`src/rtl/cache_mem_ctrl.sv`:
```
// Block-transfer sequencer between the cache miss/evict path and a word-wide memory bus:
// optional 16-word victim write-back, then a 16-word refill returned to the cache as one block.
module cache_mem_ctrl #(
    parameter int PA_WIDTH  = 32,
    parameter int WRD_WIDTH = 32,
    parameter int BLK_WIDTH = 512
) (
    input  logic                 clk,
    input  logic                 rst_n,
    input  logic                 req_valid,
    output logic                 req_ready,
    input  logic                 req_wb,
    input  logic [PA_WIDTH-1:0]  req_wb_addr,
    input  logic [BLK_WIDTH-1:0] req_wb_blk,
    input  logic [PA_WIDTH-1:0]  req_rd_addr,
    output logic                 resp_valid,
    output logic [BLK_WIDTH-1:0] resp_blk,
    output logic                 busy,
    output logic                 mem_cmd_valid,
    input  logic                 mem_cmd_ready,
    output logic                 mem_cmd_we,
    output logic [PA_WIDTH-1:0]  mem_cmd_addr,
    output logic [WRD_WIDTH-1:0] mem_wdata,
    input  logic                 mem_rvalid,
    input  logic [WRD_WIDTH-1:0] mem_rdata
);
    localparam int WPB   = BLK_WIDTH / WRD_WIDTH;
    localparam int IW    = $clog2(WPB);
    localparam int CW    = IW + 1;
    localparam int BYTEW = $clog2(WRD_WIDTH / 8);
    localparam int OFS   = IW + BYTEW;
    localparam logic [CW-1:0] LAST = CW'(WPB - 1);
    localparam logic [CW-1:0] FULL = CW'(WPB);

    typedef enum logic [1:0] {S_IDLE, S_WB, S_RD, S_DONE} state_t;

    state_t                        state;
    logic [CW-1:0]                 cmd_cnt, beat_cnt, cmd_nxt;
    logic [PA_WIDTH-1:0]           wb_addr_q, rd_addr_q;
    logic [WPB-1:0][WRD_WIDTH-1:0] wb_words, rd_words;
    logic                          unused_ofs;

    function automatic logic [PA_WIDTH-1:0] word_addr(input logic [PA_WIDTH-1:0] base,
                                                      input logic [CW-1:0] idx);
        return {base[PA_WIDTH-1:OFS], idx[IW-1:0], {BYTEW{1'b0}}};
    endfunction

    assign req_ready  = (state == S_IDLE);
    assign resp_blk   = rd_words;
    assign cmd_nxt    = cmd_cnt + CW'(1);
    // block-offset bits of the request addresses are dropped by word_addr()
    assign unused_ofs = ^{wb_addr_q[OFS-1:0], rd_addr_q[OFS-1:0]};

    always_ff @(posedge clk or negedge rst_n) begin
        if (!rst_n) begin
            state         <= S_IDLE;
            cmd_cnt       <= '0;
            beat_cnt      <= '0;
            wb_addr_q     <= '0;
            rd_addr_q     <= '0;
            wb_words      <= '0;
            rd_words      <= '0;
            resp_valid    <= 1'b0;
            busy          <= 1'b0;
            mem_cmd_valid <= 1'b0;
            mem_cmd_we    <= 1'b0;
            mem_cmd_addr  <= '0;
            mem_wdata     <= '0;
        end else begin
            resp_valid <= 1'b0;
            case (state)
                S_IDLE: begin
                    if (req_valid) begin
                        wb_addr_q     <= req_wb_addr;
                        rd_addr_q     <= req_rd_addr;
                        wb_words      <= req_wb_blk;
                        cmd_cnt       <= '0;
                        beat_cnt      <= '0;
                        busy          <= 1'b1;
                        mem_cmd_valid <= 1'b1;
                        if (req_wb) begin
                            state        <= S_WB;
                            mem_cmd_we   <= 1'b1;
                            mem_cmd_addr <= word_addr(req_wb_addr, '0);
                            mem_wdata    <= req_wb_blk[WRD_WIDTH-1:0];
                        end else begin
                            state        <= S_RD;
                            mem_cmd_we   <= 1'b0;
                            mem_cmd_addr <= word_addr(req_rd_addr, '0);
                        end
                    end
                end
                S_WB: begin
                    if (mem_cmd_ready) begin
                        if (cmd_cnt == LAST) begin
                            // first read goes out on the same edge the last write is taken
                            cmd_cnt      <= '0;
                            state        <= S_RD;
                            mem_cmd_we   <= 1'b0;
                            mem_cmd_addr <= word_addr(rd_addr_q, '0);
                        end else begin
                            cmd_cnt      <= cmd_nxt;
                            mem_cmd_addr <= word_addr(wb_addr_q, cmd_nxt);
                            mem_wdata    <= wb_words[cmd_nxt[IW-1:0]];
                        end
                    end
                end
                S_RD: begin
                    if (mem_cmd_valid && mem_cmd_ready) begin
                        cmd_cnt <= cmd_nxt;
                        if (cmd_nxt == FULL) mem_cmd_valid <= 1'b0;
                        else                 mem_cmd_addr  <= word_addr(rd_addr_q, cmd_nxt);
                    end
                    // beats run concurrently with commands; anything past the 16th is dropped
                    if (mem_rvalid && beat_cnt != FULL) begin
                        rd_words[beat_cnt[IW-1:0]] <= mem_rdata;
                        beat_cnt                   <= beat_cnt + CW'(1);
                        if (beat_cnt == LAST) begin
                            state      <= S_DONE;
                            resp_valid <= 1'b1;
                        end
                    end
                end
                S_DONE: begin
                    state    <= S_IDLE;
                    busy     <= 1'b0;
                    cmd_cnt  <= '0;
                    beat_cnt <= '0;
                end
                default: state <= S_IDLE;
            endcase
        end
    end
endmodule

```
`config.mk`:
```
export PLATFORM = ihp-sg13g2
export DESIGN_NAME = cache_mem_ctrl
export DESIGN_NICKNAME = d
export VERILOG_FILES = /design/src/rtl/cache_mem_ctrl.sv
export SDC_FILE = /design/constraint.sdc
export NUM_CORES = 2
export LEC_CHECK = 0
export BUFFER_PORTS_ARGS = -buffer_cell sg13g2_buf_4
export CAP_MARGIN = 20
export CELL_PAD_IN_SITES_DETAIL_PLACEMENT = 0
export CELL_PAD_IN_SITES_GLOBAL_PLACEMENT = 1
export CORE_MARGIN = 20
export CORE_UTILIZATION = 50
export CTS_CLUSTER_SIZE = 4
export DETAILED_ROUTE_END_ITERATION = 10
export GPL_TIMING_DRIVEN = 0
export PLACE_DENSITY = 0.93
export SLEW_MARGIN = 30
export SYNTH_ARGS = -nofsm -noshare
export SYNTH_HDL_FRONTEND = slang
export SYNTH_SLANG_ARGS = --single-unit
```
`constraint.sdc`:
```
create_clock -name clk -period 2.9 [get_ports clk]
set_input_delay 0 -clock clk [delete_from_list [all_inputs] [get_ports clk]]
set_output_delay 0 -clock clk [all_outputs]
set_load 0.02 [all_outputs]
```
Yosys cells after proc, flatten, opt, wreduce, memory -nomap -nowiden
Index checks and enable logic that the tools add are counted.

Register bits after elaboration: 1168. Word-level logic and storage cells: 128. Bits of input ports: 614.

$add $sub $neg: 2. $lt $le $gt $ge: 3. Equality and inequality tests: 17. Reductions and logical operators: 19. Multiplexer cells: 44.

Operators by type and width (count): bitwise mux 512 bit (1); two-way mux 32 bit (12); binary-select mux 32 bit (select 4 bit) (1); demux 32 bit (select 4 bit) (1); one-hot mux 32 bit (3 select lines) (1); one-hot mux 32 bit (2 select lines) (1); two-way mux 5 bit (5); one-hot mux 5 bit (4 select lines) (1); inequality test 2 bit (second input constant) (9); one-hot mux 5 bit (3 select lines) (1); AND reduction 5 bit (3); two-way mux 2 bit (6); adder 5 x 1 -> 5 bit (second input constant) (2); equality test 5 x 4 -> 1 bit (second input constant) (2); less-than comparator 4 x 5 -> 1 bit (second input constant) (2); two-way mux 1 bit (10); one-hot mux 2 bit (4 select lines) (1); AND reduction 4 bit (2); one-hot mux 1 bit (2 select lines) (3); AND reduction 2 bit (3); AND reduction 3 bit (2); nonzero test 2 bit (3); nonzero test 3 bit (2); equality test 5 bit (second input constant) (1); 7 further kinds (10).

Logic depth before layout (Yosys ltp)
Depth after elaboration: 6. Mapped depth: 11. Depth with buffers taken out: 5.

Worst setup path after synthesis
OpenSTA, ideal clock, no wires.

Path type: reg2reg. Start: reg cmd_cnt[0]. End: reg mem_wdata[12]. Buffers on the path: 5. Slack: 1.646 ns. Period minus slack after synthesis: 1.254 ns. Library setup time: 0.124 ns. Stages on the path, launching flop included: 11. Arrival time: 1.130 ns. Cells stage by stage: dfrbpq_1 > buf_16 > nand3_1 > buf_4 > buf_16 > or2_1 > buf_8 > buf_16 > a221oi_1 > a21o_1 > o21ai_1.

Longest elaborated chain between the ends: 6.

Ends and longest elaborated chain: start, declared (line 38) `logic [CW-1:0] cmd_cnt, beat_cnt, cmd_nxt;`; start signal, assigned (line 102) `cmd_cnt <= cmd_nxt;`; start signal, assigned (line 110) `cmd_cnt <= cmd_nxt;`; adder 5 x 1 -> 5 bit (line 50) `assign cmd_nxt = cmd_cnt + CW'(1);`; binary-select mux 32 bit (select 4 bit) (line 104) `mem_wdata <= wb_words[cmd_nxt[IW-1:0]];`; two-way mux 32 bit (implied by the code) (line 104); two-way mux 32 bit (line 95) `if (cmd_cnt == LAST) begin`; two-way mux 32 bit (line 94) `if (mem_cmd_ready) begin`; one-hot mux 32 bit (2 select lines) (line 71) `case (state)`; end signal, assigned (line 85) `mem_wdata <= req_wb_blk[WRD_WIDTH-1:0];`; end signal, assigned (line 104); end, declared (line 23) `output logic [WRD_WIDTH-1:0] mem_wdata,`.

Parallel ways exist; a longest one is shown, timed or not. The select of a mux whose other input is x is not followed. A chain may end at the register's enable or synchronous reset.

Final worst setup path
Start: reg cmd_cnt[2]. End: reg mem_wdata[8].

Same word-level chain as after synthesis.

==> out/results.ini <==
[placement]
dp_cells=5487
placed_area_um2=114500
io_buffers=1145
dp_hpwl_mm=267.3
gp_congestion=0.6183

[power]
p_total_mw=76.62
vdd_drop_max_v=0.02352
switching_share=0.2556
internal_power_mw=57.03
power_frac_comb=0.225
p_switching_mw=19.59
clockPowerShare=0.365
seqPwrFrac=0.410
powerDensity_nw_per_um2=537.4
power.leakage_nw=4700

[timing]
slew_headroom=0.7824
slew_viol_final=0
setup_viol=0
rsz0062_at_grt=false
period_share=0.9364
drv_fanout=1
final-hold-violation-count=0
worst_pin_slew_ps=545.7
min_period_ps=2716
setup_tns_ps=0
fmax_mhz=368.2
skew_ps=28.48

[run_status]
violations=fanout limit
status=finished, violations left

[detailed_routing]
vias=50916
drc=0
drt-wirelength-per-cell_um=61.54
finalWirelength_mm=399.6
drtAntennaViolNets=0
drtIter0Drc=6209
vias_per_cell=7.840
first_pass_iters=5

[clocking]
cts.path.max_buffers=4
cts_root_buffer=buf_16
clock_latency_ps=450
h-tree-depth=6
clkTransAtPathRegs_ps=20
cts_setup_buffers=0
cts_tree=built
cts_sinks=1154
cts_buffers=370

[worst_setup_path]
worst_ep_arrival_time_ps=3000
cp_slowest_cell=a221oi_1
cp-end-kind=register
critPathBufInv=9
cpMostUsedCell=buf_1
cp.required_ps=3190
cp_max_fo=8
crit_type=register to register
start_kind=register
timing.rr.end=mem_wdata[8]
crit_family=buffers and inverters
cp.depth=12
critPathMaxStageDelay_ps=440
setup.worst_path.start=cmd_cnt[2]
r2r_slack_ps=180
r2r_cells=12
cp_cell_sequence=buf_4 -> buf_8 -> buf_1 -> buf_4 -> buf_1 -> buf_8 -> buf_1 -> buf_2 -> buf_1 -> nand2_1 -> a221oi_1 -> o21ai_1
timing.rr.start=cmd_cnt[2]
worstSetupEndpoint=mem_wdata[8]

[synth]
synthTopCellsByCount=mux2_1 (1184), dfrbpq_1 (1154), o21ai_1 (296), buf_4 (105), a21oi_1 (102)
ys_seq_elements=1154
synth_cell_types=34
avgSynthCellArea_um2=24.56
yosysMostFrequentCell=mux2_1
synthFlopType=dfrbpq_1
synth_compound_area_frac=0.07413
synth.largest_area_cell=dfrbpq_1
synth_area_leaders=dfrbpq_1 (60%), mux2_1 (23%), o21ai_1 (2.8%)
yosys.area_share.simple=0.03238
seq_area_frac_synth=0.5998
synth_comb_area_leader=multiplexers
synth_area_um2=94260
synth-xor-area-share=0.001078
synth_top_area_frac=0.5998
yosys-mux-area-fraction=0.2279
syn_inst=3838
yosys_warnings=1

[floorplan]
pin_count=1195
dieArea_um2=224900
die_h_um=474.2
n_tap_cell=0
rows=114
initial_core_util=0.5041
core_area_um2=187000
chipWidth_um=474.2

[layout]
layout.cells.non_filler=6494
final_core_util=0.7625
layout-drive-gt1-share=0.2852
final_nets=7074
syn_to_final_growth_pct=51.26
nFillCells=5754
final_cell_area_um2=142600

[grt]
grt_pass1_wl_mm=527.3
grt_pass1_vias=48140
grt_remaining_overflow=0
antenna_found_initial=29
grt_max_degree=17
grt_usage=0.2211

[hold_path]
hp-class=input pin to register

[job]
maxCapViolations=0

-- power by group through the flow --
stage               Sequential (mW)  Clock (mW)  Combinational (mW)
floorplan                      30.9           0                8.32
global placement               31.3           0                14.3
detailed placement             30.9           0                15.3
CTS                            30.9        27.2                16.2
global route                   31.6        28.3                17.9
finish                         31.4        27.9                17.2
-- worst min-delay path, cell delays in order --
cell and delay (ps):
dlygate4sd3_1 360, buf_4 80, nand2_1 30, o21ai_1 40
-- cells by family after synthesis --
group / after synthesis
XOR/XNOR: 7
other: 1
AO/OA/AOI/OAI: 664
multiplexers: 1184
buffers and inverters: 474
flip-flops: 1154
AND/OR/NAND/NOR: 354
-- sequential cells by signal, indices dropped and copies added, names as in the netlist --
register and count:
wb_addr_q 26, beat_cnt 5, resp_valid 1, resp_blk 512, mem_cmd_we 1, busy 1
mem_cmd_addr 30, mem_wdata 32, rd_addr_q 26, wb_words 512, state 2, mem_cmd_valid 1
cmd_cnt 5
-- through the flow --
step                      hold WS (ps)  worst slack, ps
final                            125.7            184.3
after global routing             31.57            105.1
after CTS                        6.595            56.67
after detailed placement         164.8           -79.50
after global placement           162.6            -5014
after floorplan                  95.57             1646
-- routing by layer --
layer / routed length (um) / GRT usage / vias to the layer above
Metal2: 177900 / 0.5228 / 25872
Metal4: 58240 / 0.06649 / 268
Metal5: 3346 / 0.003262 / -
Metal1: - / - / 19990
Metal3: 160100 / 0.3178 / 4786
-- layout make-up --
| type | count | area (um^2) | area share |
|---|---|---|---|
| multi-input combinational | 2209 | 31630 | 0.2218 |
| buffer | 384 | 5607 | 0.03932 |
| tie | 2 | 14.52 | 0.0001018 |
| antenna | 4 | 21.77 | 0.0001527 |
| timing repair buffer | 2249 | 30090 | 0.2110 |
| sequential | 1154 | 56530 | 0.3965 |
| clock inverter | 1 | 7.258 | 0.00005090 |
| inverter | 90 | 489.9 | 0.003436 |
| clock buffer | 401 | 18190 | 0.1276 |
-- cell usage in the layout, fill, tap and decap left out, drive strengths merged, types with 4 or more instances in the layout --
| cell type | netlist | final |
|---|---|---|
| nor3 | 22 | 22 |
| nand3b | 17 | 17 |
| nand3 | 24 | 24 |
| mux2 | 1184 | 1184 |
| nand2 | 90 | 90 |
| a221oi | 100 | 100 |
| or2 | 7 | 7 |
| a22oi | 99 | 99 |
| antennanp | 0 | 4 |
| dfrbpq | 1154 | 1154 |
| nand2b | 66 | 66 |
| buf | 384 | 2433 |
| a21oi | 102 | 102 |
| nor2 | 70 | 70 |
| inv | 90 | 91 |
| o21ai | 296 | 296 |
| a21o | 67 | 67 |
| xnor2 | 6 | 6 |
| nor2b | 47 | 47 |
| dlygate4sd3 | 0 | 601 |
| and2 | 5 | 5 |
-- worst min path at each step --
stage | to | start | cells after the start
floorplan | beat_cnt[0] | rst_n | 0
global placement | wb_words[326] | req_wb_blk[326] | 3
detailed placement | wb_words[462] | req_wb_blk[462] | 3
CTS | wb_words[332] | req_wb_blk[332] | 4
global route | wb_words[466] | req_wb_blk[466] | 4
finish | wb_words[326] | req_wb_blk[326] | 4
-- timing repair --
action                     CTS  global route
hold endpoints to repair   867             0
gates resized for setup      1             2
hold buffers               601             0
pin swaps                    0             1
setup endpoints to repair    3             3
(Power assumes the default switching activity.)
